File: src/rtl/speed_ctrl_pkg.sv
// Shared types for the speed controller: operand width, speed type and FSM states.
package speed_ctrl_pkg;

    localparam int SPEED_W = 20;

    typedef logic [SPEED_W-1:0] speed_t;

    typedef enum logic [1:0] {
        IDLE,
        HOLD_WAIT,
        REPEAT,
        BLOCKED
    } state_t;

endpackage

File: src/rtl/speed_controller_debounce.sv
// Active-low raw button -> 2-flop synchronizer -> stable-count debouncer.
// level is active-high (1 = pressed) and follows the input after STABLE_CYCLES of agreement.
module debounce #(
    parameter int STABLE_CYCLES = 1000000
) (
    input  logic clk,
    input  logic reset,
    input  logic din_n,
    output logic level
);

    localparam int CW = $clog2(STABLE_CYCLES) + 1;
    localparam logic [CW-1:0] CNT_LAST = CW'(STABLE_CYCLES - 1);

    logic          sync1;
    logic          sync2;
    logic [CW-1:0] cnt;
    logic          pressed;

    assign pressed = ~sync2;

    always_ff @(posedge clk) begin
        if (reset) begin
            sync1 <= 1'b1;
            sync2 <= 1'b1;
            cnt   <= '0;
            level <= 1'b0;
        end else begin
            sync1 <= din_n;
            sync2 <= sync1;
            if (pressed != level) begin
                if (cnt == CNT_LAST) begin
                    level <= pressed;
                    cnt   <= '0;
                end else begin
                    cnt <= cnt + 1'b1;
                end
            end else begin
                cnt <= '0;
            end
        end
    end

endmodule

File: src/rtl/speed_controller.sv
// Push-button speed setter: debounced up/down presses step a saturating 20-bit
// speed with hold-to-auto-repeat; feeds clock_divider.speed.
module speed_controller
    import speed_ctrl_pkg::*;
#(
    parameter int BASE_SPEED      = 50000000,
    parameter int MIN_SPEED       = 50,
    parameter int MAX_SPEED       = 1000000,
    parameter int INIT_SPEED      = 1000,
    parameter int STEP            = 50,
    parameter int DEBOUNCE_CYCLES = 1000000,
    parameter int REPEAT_DELAY    = 25000000,
    parameter int REPEAT_PERIOD   = 5000000
) (
    input  logic               clk,
    input  logic               reset,
    input  logic               btn_up_n,
    input  logic               btn_down_n,
    output logic [SPEED_W-1:0] speed,
    output logic               at_min,
    output logic               at_max,
    output logic               changed
);

    if (MIN_SPEED <= 0 || STEP <= 0 || INIT_SPEED < MIN_SPEED || INIT_SPEED > MAX_SPEED ||
        longint'(MAX_SPEED) >= (64'd1 << SPEED_W) ||
        longint'(BASE_SPEED) >= longint'(MIN_SPEED) * (64'd1 << SPEED_W) ||
        DEBOUNCE_CYCLES < 1 || REPEAT_DELAY < 1 || REPEAT_PERIOD < 1) begin : g_param_check
        $error("speed_controller: illegal parameter combination");
    end

    localparam int CNT_MAX = (REPEAT_DELAY > REPEAT_PERIOD) ? REPEAT_DELAY : REPEAT_PERIOD;
    localparam int CNT_W   = $clog2(CNT_MAX) + 1;
    localparam logic [CNT_W-1:0] DELAY_LAST  = CNT_W'(REPEAT_DELAY - 1);
    localparam logic [CNT_W-1:0] PERIOD_LAST = CNT_W'(REPEAT_PERIOD - 1);

    // After reset the debounced levels read "released" until a held button has
    // propagated through the debouncer; presses seen in that window are treated as held-through-reset.
    localparam int SETTLE   = DEBOUNCE_CYCLES + 3;
    localparam int SETTLE_W = $clog2(SETTLE + 1);
    localparam logic [SETTLE_W-1:0] SETTLE_LAST = SETTLE_W'(SETTLE);

    localparam speed_t MIN_S  = speed_t'(MIN_SPEED);
    localparam speed_t MAX_S  = speed_t'(MAX_SPEED);
    localparam speed_t INIT_S = speed_t'(INIT_SPEED);
    localparam logic [SPEED_W:0] STEP_X     = (SPEED_W + 1)'(STEP);
    localparam logic [SPEED_W:0] MAX_X      = (SPEED_W + 1)'(MAX_SPEED);
    localparam logic [SPEED_W:0] MIN_STEP_X = (SPEED_W + 1)'(MIN_SPEED + STEP);

    logic up_lvl, dn_lvl;
    logic press_up, press_dn, press_both, held_same, settling;

    state_t             state, state_nxt;
    logic [CNT_W-1:0]   cnt, cnt_nxt;
    logic               dir_up, dir_up_nxt;
    logic               step_req;
    logic [SETTLE_W-1:0] settle_cnt;

    logic [SPEED_W:0] up_sum, dn_diff;
    speed_t           up_val, dn_val, speed_nxt;

    debounce #(.STABLE_CYCLES(DEBOUNCE_CYCLES)) u_db_up (
        .clk   (clk),
        .reset (reset),
        .din_n (btn_up_n),
        .level (up_lvl)
    );

    debounce #(.STABLE_CYCLES(DEBOUNCE_CYCLES)) u_db_down (
        .clk   (clk),
        .reset (reset),
        .din_n (btn_down_n),
        .level (dn_lvl)
    );

    assign press_up   = up_lvl & ~dn_lvl;
    assign press_dn   = dn_lvl & ~up_lvl;
    assign press_both = up_lvl & dn_lvl;
    assign held_same  = dir_up ? press_up : press_dn;
    assign settling   = (settle_cnt != SETTLE_LAST);

    always_comb begin
        state_nxt  = state;
        cnt_nxt    = cnt;
        dir_up_nxt = dir_up;
        step_req   = 1'b0;
        case (state)
            IDLE: begin
                if (press_both || (settling && (press_up || press_dn))) begin
                    state_nxt = BLOCKED;
                end else if (press_up || press_dn) begin
                    step_req   = 1'b1;
                    dir_up_nxt = press_up;
                    cnt_nxt    = '0;
                    state_nxt  = HOLD_WAIT;
                end
            end
            HOLD_WAIT: begin
                if (held_same) begin
                    if (cnt == DELAY_LAST) begin
                        step_req  = 1'b1;
                        cnt_nxt   = '0;
                        state_nxt = REPEAT;
                    end else begin
                        cnt_nxt = cnt + 1'b1;
                    end
                end else if (up_lvl || dn_lvl) begin
                    state_nxt = BLOCKED;
                end else begin
                    state_nxt = IDLE;
                end
            end
            REPEAT: begin
                if (held_same) begin
                    if (cnt == PERIOD_LAST) begin
                        step_req = 1'b1;
                        cnt_nxt  = '0;
                    end else begin
                        cnt_nxt = cnt + 1'b1;
                    end
                end else if (up_lvl || dn_lvl) begin
                    state_nxt = BLOCKED;
                end else begin
                    state_nxt = IDLE;
                end
            end
            BLOCKED: begin
                if (!up_lvl && !dn_lvl) begin
                    state_nxt = IDLE;
                end
            end
            default: state_nxt = IDLE;
        endcase
    end

    // Saturating step evaluated one bit wider so neither direction can wrap.
    always_comb begin
        up_sum  = {1'b0, speed} + STEP_X;
        dn_diff = {1'b0, speed} - STEP_X;
        up_val  = (up_sum > MAX_X) ? MAX_S : up_sum[SPEED_W-1:0];
        dn_val  = ({1'b0, speed} < MIN_STEP_X) ? MIN_S : dn_diff[SPEED_W-1:0];
        speed_nxt = speed;
        if (step_req) begin
            speed_nxt = dir_up_nxt ? up_val : dn_val;
        end
    end

    always_ff @(posedge clk) begin
        if (reset) begin
            state      <= IDLE;
            cnt        <= '0;
            dir_up     <= 1'b1;
            settle_cnt <= '0;
            speed      <= INIT_S;
            changed    <= 1'b0;
        end else begin
            state   <= state_nxt;
            cnt     <= cnt_nxt;
            dir_up  <= dir_up_nxt;
            speed   <= speed_nxt;
            changed <= (speed_nxt != speed);
            if (settling) begin
                settle_cnt <= settle_cnt + 1'b1;
            end
        end
    end

    assign at_min = (speed == MIN_S);
    assign at_max = (speed == MAX_S);

endmodule

File: config.mk
export PLATFORM = ihp-sg13g2
export DESIGN_NAME = speed_controller
export DESIGN_NICKNAME = d
export VERILOG_FILES = /design/src/rtl/speed_ctrl_pkg.sv /design/src/rtl/speed_controller_debounce.sv /design/src/rtl/speed_controller.sv
export SDC_FILE = /design/constraint.sdc
export NUM_CORES = 1
export LEC_CHECK = 0
export ABC_AREA = 1
export ABC_CLOCK_PERIOD_IN_PS = 2029
export BUFFER_PORTS_ARGS = -buffer_cell sg13g2_buf_2
export CAP_MARGIN = 15
export CORE_ASPECT_RATIO = 1.75
export CORE_MARGIN = 24
export CORE_UTILIZATION = 63
export CTS_BUF_LIST = sg13g2_buf_8
export DETAILED_ROUTE_END_ITERATION = 8
export GPL_ROUTABILITY_DRIVEN = 0
export PLACE_DENSITY = 0.84
export SYNTH_ARGS = -nofsm -noshare
export SYNTH_HDL_FRONTEND = slang
export SYNTH_HIERARCHICAL = 1
export SYNTH_SLANG_ARGS = --single-unit
File: constraint.sdc
create_clock -name clk -period 2.03 [get_ports clk]
set_input_delay 0.1015 -clock clk [delete_from_list [all_inputs] [get_ports clk]]
set_output_delay 0.1015 -clock clk [all_outputs]
set_load 0.005 [all_outputs]
Word level (Yosys, flattened, before mapping)
Index checks and enable logic that the tools add are counted.
- logic and storage cells: 97
- flip-flop bits (word level): 118
- bits of input ports: 4
- output and inout port bits: 23
- $lt $le $gt $ge: 2
- equality and inequality tests: 21
- mux-type cells: 30
- reduce and logical (&&, ||, !) cells: 15
- bitwise gates (word level): 9
- add/sub/neg operators: 6
- operators with widths (operator ; count):
    26-bit 2-to-1 mux ; 6
    20-bit 2-to-1 mux ; 4
    26-bit case mux with 3 select lines ; 1
    21-bit by 1-bit adder with 21-bit output (second input constant) ; 2
    21-bit by 20-bit equality test with 1-bit output (second input constant) ; 2
    26-bit by 1-bit adder with 26-bit output (second input constant) ; 1
    26-bit by 23-bit equality test with 1-bit output (second input constant) ; 1
    26-bit by 25-bit equality test with 1-bit output (second input constant) ; 1
    20-bit by 6-bit adder with 21-bit output (second input constant) ; 1
    21-bit by 20-bit > comparator with 1-bit output (second input constant) ; 1
    20-bit by 1-bit adder with 20-bit output (second input constant) ; 1
    20-bit equality test (second input constant) ; 1
    20-bit by 6-bit equality test with 1-bit output (second input constant) ; 1
    20-bit by 7-bit < comparator with 1-bit output (second input constant) ; 1
    20-bit != test ; 1
    20-bit != test (second input constant) ; 1
    20-bit by 6-bit subtractor with 20-bit output (second input constant) ; 1
    2-bit 2-to-1 mux ; 7
    2-bit != test (second input constant) ; 6
    1-bit 2-to-1 mux ; 10
    2-bit case mux with 4 select lines ; 1
    3-bit != test (second input constant) ; 2
    1-bit NOT ; 6
    3-bit OR reduction ; 2
    other kinds (13) ; 22

Depth between registers and ports, before layout
Gate-level depths: netlist (run 1).
- depth in word-level cells: 10
- mapped depth: 21

Modules after synthesis
Netlist (run 1), hierarchy kept.
- modules (own cells, without submodules) (module ; area each (µm²) ; cells each ; seq. area each (µm²) ; instances):
    speed_controller ; 8727.3 ; 696 ; 3429.2 ; 1
    debounce ; 1992.2 ; 124 ; 1175.7 ; 2

Worst setup path before layout (run 1)
No wires, ideal clock.
- path type: register to register
- start: register speed[1]
- end: register speed[18]
- data arrival time: 1.536 ns
- setup time: 0.119 ns
- data required time: 1.911 ns
- slack: 0.376 ns
- cell stages (with the launch flop): 18
- cell sequence: dfrbpq_1 > buf_8 > nand3_1 > buf_4 > nand2_2 > nand4_1 > inv_2 > nand2_2 > nor3_2 > nand3_1 > inv_2 > nand3_1 > nand2b_2 > nor2_2 > nor2_2 > nor3_2 > nor2_2 > nor2_2
- cells in the longest elaborated chain, start to end: 5
- elaborated cells between the ends (all ways): 8
- classes of those cells: add/sub: 2; order compare: 2; mux: 4
- ends and longest elaborated chain (item ; line ; text):
    from (decl) ; speed_controller.sv:19 ; output logic [SPEED_W-1:0] speed,
    from (signal assigned) ; speed_controller.sv:160 ; speed <= speed_nxt;
    20-bit by 6-bit adder with 21-bit output ; speed_controller.sv:138 ; up_sum = {1'b0, speed} + STEP_X;
    21-bit by 20-bit > comparator with 1-bit output ; speed_controller.sv:140 ; up_val = (up_sum > MAX_X) ? MAX_S : up_sum[SPEED_W-1:0];
    20-bit 2-to-1 mux ; speed_controller.sv:140 ;
    20-bit 2-to-1 mux * ; speed_controller.sv:144 ; speed_nxt = dir_up_nxt ? up_val : dn_val;
    20-bit 2-to-1 mux * ; speed_controller.sv:143 ; if (step_req) begin
Mark *: on every way between the ends. The rest lies on a longest branch, timed or not.
A chain may end at the register's enable or synchronous reset.

Worst setup path in the final report (run 1)
- start: register speed[10]
- end: register changed
- cells in the longest elaborated chain, start to end: 6
- elaborated cells between the ends (all ways): 9
- classes of those cells: add/sub: 2; order compare: 2; eq/ne: 1; mux: 4
- ends and longest elaborated chain (item ; line ; text):
    20-bit by 6-bit adder with 21-bit output ; speed_controller.sv:138 ;
    21-bit by 20-bit > comparator with 1-bit output ; speed_controller.sv:140 ;
    20-bit 2-to-1 mux ; speed_controller.sv:140 ;
    20-bit 2-to-1 mux ; speed_controller.sv:144 ;
    20-bit 2-to-1 mux ; speed_controller.sv:143 ;
    20-bit != test * ; speed_controller.sv:161 ; changed <= (speed_nxt != speed);
    to (signal assigned) ; speed_controller.sv:161 ;
    to (decl) ; speed_controller.sv:22 ; output logic changed
Marks and branches as above.

==> run metrics, run 1 <==
ANT cells=0; Slew Limit Fails=0; worst path bufs/invs=2; Max Fclk=around 530 MHz; most used routing layer=Metal2; setup_tns=0 ps; CP required=around 2200 ps; Die H=~240 µm; Final setup viols=0; Routed WL=approximately 23000 µm; dpl cell area=0.01382 mm²; fin crit period=roughly 1900 ps; die area=approximately 0.037 mm²; tap cells=0; CTS clock-pin slew for the worst setup and hold paths=approximately 20 ps; # DRC=0; Sw Pwr=~0.00095 W; Layout Skew=around 8.5 ps; #FFs+latches synth=between 100 and 150; Seq pwr share=between 50% and 60%; Overflow after GRT=0; Max VDD drop=around 8 mV; clk sink count=118; Lkg Pwr=358.8 nW; Avg Cell Area, Syn=around 13 µm²; Cells after Synth=approximately 940; Final ANT Viol Nets=0; sequence of cells on the critical path=inv_2, nand2_1, nor3_1, nand2_1, a21oi_1, nand2_1, nand2_2, nand2_2, inv_1, nand2_1, nand3_1, nand3_1, nor2_1, nand2_1, nor2_1, a21oi_1; GRT Total Usage=around 8.8%; DR vias/cell=roughly 5.6; Top Ports=27; Finished Core Util=about 77%; buffer depth of the longest clock path=3; initial drt markers=between 400 and 500; initial antenna violation count=0; FP Rows=between 40 and 50; status=finished with violations; RSZ-0062 raised after global routing=yes; post-route cell area=0.01530 mm²; max-fanout violation count=1; Avg WL per Cell=approximately 20 µm; Layout fillers=between 900 and 1000; first-pass GRT wire length=37560 µm; crit start category=register; share of cells above drive strength 1=12.69%; HPWL Detailed=about 17000 µm; Placed Instances=between 1000 and 1500; Metal4 global-route usage=0.4372%; Yosys cell types=29; Sw Ratio=~16%; CP Class=register to register; commonest non-fill, non-tap cells in the layout=nor2_1, nand2_1, inv_1; Crit-path slowest cell=dfrbpq_1; Metal2 GRT Util=between 20% and 30%; Int Pwr=around 0.005 W; TritonRoute pass-1 iters=4; Final Hold Viols=0; CP most frequent cell=nand2_1; Core Box Area=about 0.02 mm²; CP Data Arrival Time=approximately 2100 ps; CTS tree=done; Power Density=a little under 400 mW/mm²; Metal3 usage in global routing=10.94%; area growth from synthesis to layout=20.34%; worst min path class=register to register; Clock Latency Late Sink=300 ps; final hold slack=roughly 270 ps; CP delay by family, top=simple AND/OR/NAND/NOR gates; combinational share of power=2.8%; Chip Width=approximately 160 µm; Clock power frac=43.7%; input/output buffers=26; final net count=1186; CP max stage delay=230 ps; CTS Buf Count=just under 50; CTS H-tree depth=5; synthesized cell area=roughly 0.013 mm²; Worst slew margin=85.39%; CTS Root Cell=buf_8; Syn. warnings=5; Final Cycle Share=between 90% and 100%; Starting Density=roughly 64%; nature of the critical path endpoint=register; vias in the first global route=6249; final non-filler cell total=roughly 1200; vias=~6700; Worst Path Max Fanout=6; post-synthesis sequential area ratio=45.48%; largest net degree at the start of global routing=17; commonest non-fill, non-tap cell in the layout=nor2_1; MaxCap Viol Count=0; Least-Margin Pin Slew=around 370 ps; violated checks=max-fanout violations
power groups by stage:
| stage | combinational [W] | sequential, W | clock, W |
|---|---|---|---|
| after floorplan | 0.000124 | 0.00319 | 0 |
| after global placement | 0.000153 | 0.00319 | 0 |
| after global routing | 0.000196 | 0.00317 | 0.00275 |
| after detailed placement | 0.000156 | 0.00320 | 0 |
| final | 0.000167 | 0.00317 | 0.00259 |
| after CTS | 0.000161 | 0.00317 | 0.00262 |
repair_timing:
item | in CTS | in global routing
setup endpoints to repair | 0 | 11
gates resized for setup | 0 | 13
setup buffers | 0 | 22
hold buffers | 3 | 0
endpoints found under the hold margin | 6 | 0
kinds of logic after synthesis:
kind of cell / Yosys count / share of synthesized area [%]
compound gates: 63 / 4.924
xor+xnor: 13 / 1.484
buf+inv: 153 / 7.979
flops: 118 / 45.48
other cells: 3 / 0.1713
simple gates: 594 / 39.97
layout make-up:
type	instances	area, µm²	area share [%]
multi-input combinational	670	5920	38.70
timing repair buffer	99	820.1	5.361
inverter	126	704.0	4.602
tie	118	856.4	5.598
sequential	118	5786	37.82
clock buffer	49	1156	7.555
clock inverter	10	54.43	0.3558
through the flow:
step | power [W] | setup WS [ps]
finish | 0.005934 | 131.3
global route | 0.006120 | -22.05
CTS | 0.005950 | 59.70
detailed placement | 0.003351 | 70.71
global placement | 0.003347 | 107.0
floorplan | 0.003315 | 375.9
layer usage:
metal / wire (µm) / vias up
Metal2: 12970 / 2881
Metal3: 7988 / 336
Metal5: 0 / -
Metal1: - / 3495
Metal4: 2278 / 0
sequential cells by signal, indices dropped and copies added, names as in the netlist:
register,flops
settle_cnt,20
u_db_down/level,1
u_db_up/sync2,1
speed,20
u_db_up/sync1,1
cnt,26
u_db_up/cnt,21
changed,1
state,2
dir_up,1
u_db_down/cnt,21
u_db_down/sync2,1
u_db_up/level,1
u_db_down/sync1,1
worst paths after layout:
path	cells past startpoint	start	slack (ps)	end
worst max-delay path	16	speed[10]	130	changed
worst min-delay path	1	u_db_up/sync1	270	u_db_up/sync2
worst max register to register	16	speed[10]	130	changed
worst min register to register	1	u_db_up/sync1	270	u_db_up/sync2
cells in the mapped netlist:
master | n | share of area, %
xnor2_1 | 11 | 1.3
buf_1 | 12 | 0.69
nand3b_1 | 1 | 0.10
xor2_1 | 2 | 0.23
and3_1 | 6 | 0.60
nor2b_2 | 6 | 0.60
buf_4 | 11 | 1.3
inv_2 | 9 | 0.51
buf_2 | 2 | 0.14
nand2_1 | 159 | 9.1
buf_8 | 2 | 0.37
inv_1 | 117 | 5.0
nor2_2 | 15 | 1.3
a21oi_1 | 24 | 1.7
nand4_1 | 16 | 1.4
nor3_1 | 78 | 5.6
nand2b_1 | 15 | 1.1
a221oi_1 | 10 | 1.1
o21ai_1 | 29 | 2.1
nand2b_2 | 1 | 0.11
nand2_2 | 15 | 1.3
and2_1 | 11 | 0.79
nand3_1 | 62 | 4.4
dfrbpq_1 | 118 | 45
nor3_2 | 15 | 1.9
nor2b_1 | 20 | 1.4
tiehi | 3 | 0.17
nor4_1 | 14 | 1.2
nor2_1 | 160 | 9.1
Note: power is estimated with default switching activity, not from simulation.
==> run 2: changes to the inputs <==
--- a/config.mk
+++ b/config.mk
@@ -18,5 +18,4 @@
 export PLACE_DENSITY = 0.84
 export SYNTH_ARGS = -nofsm -noshare
 export SYNTH_HDL_FRONTEND = slang
-export SYNTH_HIERARCHICAL = 1
 export SYNTH_SLANG_ARGS = --single-unit
==> run metrics, run 2 <==
status=finished with violations; violated checks=max-fanout violations, negative setup slack; Top Ports=27 (unchanged); nature of the critical path endpoint=register; post-synthesis sequential area ratio=46.69% (+1.2 points); Cells after Synth=915 (-3.1%); CTS H-tree depth=5 (unchanged); largest net degree at the start of global routing=17 (unchanged); share of cells above drive strength 1=21.48% (+8.8 points); ANT cells=0 (unchanged); GRT Total Usage=10.78% (+2.0 points); Chip Width=154.0 µm (-0.90%); Yosys cell types=31 (+6.9%); Routed WL=36090 µm (+55%); CP most frequent cell=nand3_1; Clock Latency Late Sink=310 ps (about the same); crit start category=register; Final Cycle Share=121.4% (+28 points); MaxCap Viol Count=0 (unchanged); first-pass GRT wire length=44910 µm (+20%); max-fanout violation count=1 (unchanged); Crit-path slowest cell=dfrbpq_2; initial drt markers=963 (+100%); final net count=1374 (+16%); count leader, synth=nor2_1; # DRC=0 (unchanged); tap cells=0 (unchanged); reg2reg path depth=25 (+9); Primary FF master, synth=dfrbpq_1; Seq pwr share=52.6% (-0.9 points); TritonRoute pass-1 iters=5 (+1); worst min path class=input pin to register; #FFs+latches synth=118 (unchanged); Final Hold Viols=0 (unchanged); worst path bufs/invs=3 (+1); HPWL Detailed=20630 µm (+20%); post-synth top area share=46.69% (+1.2 points); most frequent cells after synthesis=nor2_1, dfrbpq_1, inv_1; Final setup viols=36 (+36); FP Rows=48 (-2.0%); Finished Core Util=90.80% (+14 points); CP max stage delay=200 ps (-30 ps); fin crit period=2465 ps (+566.4 ps); CTS tree=done; commonest non-fill, non-tap cell in the layout=buf_1; Avg Cell Area, Syn=13.53 µm² (+0.49%); CP required=2190 ps (about the same); Sw Pwr=0.001054 W (+10%); Avg WL per Cell=26.19 µm (+34%); top flop regs=cnt (26), u_db_down.cnt (21), u_db_up.cnt (21); area growth from synthesis to layout=40.52%; Hold Crit Depth=2 (+1); Crit path depth=25 (+9); Syn. warnings=1 (-4); Layout fillers=515 (-44%); Overflow after GRT=0 (unchanged); Largest register FFs=26 (unchanged); Power Density=347.1 mW/mm² (-11%); synthesized cell area=0.01238 mm² (-2.6%); vias in the first global route=7096 (+14%); CP Data Arrival Time=2630 ps (+560 ps); Lkg Pwr=263.4 nW (-27%); Max Fclk=405.7 MHz (-23%); Max VDD drop=10.97 mV (+35%); input/output buffers=26 (unchanged); CTS clock-pin slew for the worst setup and hold paths=30 ps (about the same); combinational share of power=3.6% (+0.8 points); Slew Limit Fails=0 (unchanged); clk sink count=118 (unchanged); Synth area leader=dfrbpq_1; buffer depth of the longest clock path=3 (unchanged); initial antenna violation count=0 (unchanged); Layout Skew=18.82 ps (+10.36 ps); Synth area leaders=dfrbpq_1, nor2_1, nor3_1, nand2_1, inv_1; DR vias/cell=6.310 (+12%); Int Pwr=0.004985 W (+0.11%); commonest non-fill, non-tap cells in the layout=buf_1, nor2_1, tiehi; Sw Ratio=17.45% (+1.4 points); Starting Density=64.62% (+0.50 points); Least-Margin Pin Slew=387.1 ps (+20.64 ps); die area=0.03595 mm² (-1.9%); CP Class=register to register; Die H=233.5 µm (-1.0%); Worst Path Max Fanout=5 (-1); vias=8695 (+30%); Worst slew margin=84.56% (-0.82 points); CTS Buf Count=49 (unchanged); Clock power frac=43.8% (about the same); CP delay by family, top=simple AND/OR/NAND/NOR gates; RSZ-0062 raised after global routing=yes; Final ANT Viol Nets=0 (unchanged); CTS Root Cell=buf_8; Top reg by flops=cnt; Setup WS post-layout=-435.0 ps (-566.4 ps); Core Box Area=0.01916 mm² (-3.4%); final hold slack=27.52 ps (-246.6 ps)
[run 2: cell types whose count changed in the layout (fill, tap and decap cells not counted), moves of 7 or more]
cell and delta:
nor2_1 -23, and2_1 -8, nand2_1 -84, buf_8 +12, inv_2 +19, nor3_1 +7
buf_1 +175, nor2_2 +25, buf_2 +25, inv_1 -24, nand2_2 +40
[run 2: power groups by stage]
stage	logic (W)	clock network [W]	registers, W
2_1_floorplan	0.000126	0	0.00319
3_3_place_gp	0.000159	0	0.00319
3_5_place_dp	0.000170	0	0.00320
4_1_cts	0.000176	0.00261	0.00317
5_1_grt	0.000238	0.00276	0.00318
6_report	0.000216	0.00265	0.00318
[run 2: layout make-up]
type / count / area, µm² / share of cell area (%)
Inverter: 122 / 722.1 / 4.151
Timing Repair Buffer: 315 / 2656 / 15.27
Clock buffer: 49 / 1156 / 6.643
Multi-Input combinational cell: 646 / 6162 / 35.42
Sequential cell: 118 / 5792 / 33.29
Clock inverter: 10 / 54.43 / 0.3129
Tie cell: 118 / 856.4 / 4.922
[run 2: what timing repair did]
action,CTS,global route
setup buffers,16,50
pin swaps,21,40
hold buffers,2,0
setup endpoints to repair,30,50
gates cloned,0,0
resized for setup,61,115
endpoints found under the hold margin,2,0
[run 2: cell families (layout without fill, tap and decap cells)]
kind of cell | count (synthesis) | after routing | share of synthesized area [%]
buffers and inverters | 150 | 496 | 7.386
other | 1 | 118 | 0.05862
and+or+nand+nor | 553 | 553 | 37.69
DFF | 118 | 118 | 46.69
AOI/OAI and AO/OA | 75 | 75 | 6.065
xor gates and xnor gates | 18 | 18 | 2.110
[run 2: stage by stage]
stage	area (µm²)	power [W]	worst slack (ps)	instances	setup TNS (ps)
after global placement	15050	0.003354	-140.3	1265	-799.0
after floorplan	13240	0.003318	-166.3	1032	-166.3
after global routing	17400	0.006172	-635.4	1378	-13510
after CTS	16650	0.005957	-157.7	1341	-366.8
final	17400	0.006039	-435.0	1378	-5069
after detailed placement	15050	0.003366	-190.4	1265	-1439
[run 2: final timing paths]
kind              slack (ps)            end          start
setup / recovery        -440        changed       speed[2]
hold / removal            30       state[0]          reset
setup reg to reg        -440        changed       speed[2]
hold reg to reg          270  u_db_up.sync2  u_db_up.sync1
[run 2: metal layers]
layer,wire [µm],GRT usage [%],vias to the layer above
Metal1,-,-,3903
Metal2,17750,32.56,3904
Metal3,11490,12.09,880
Metal4,6819,1.021,8
Metal5,29,0,-
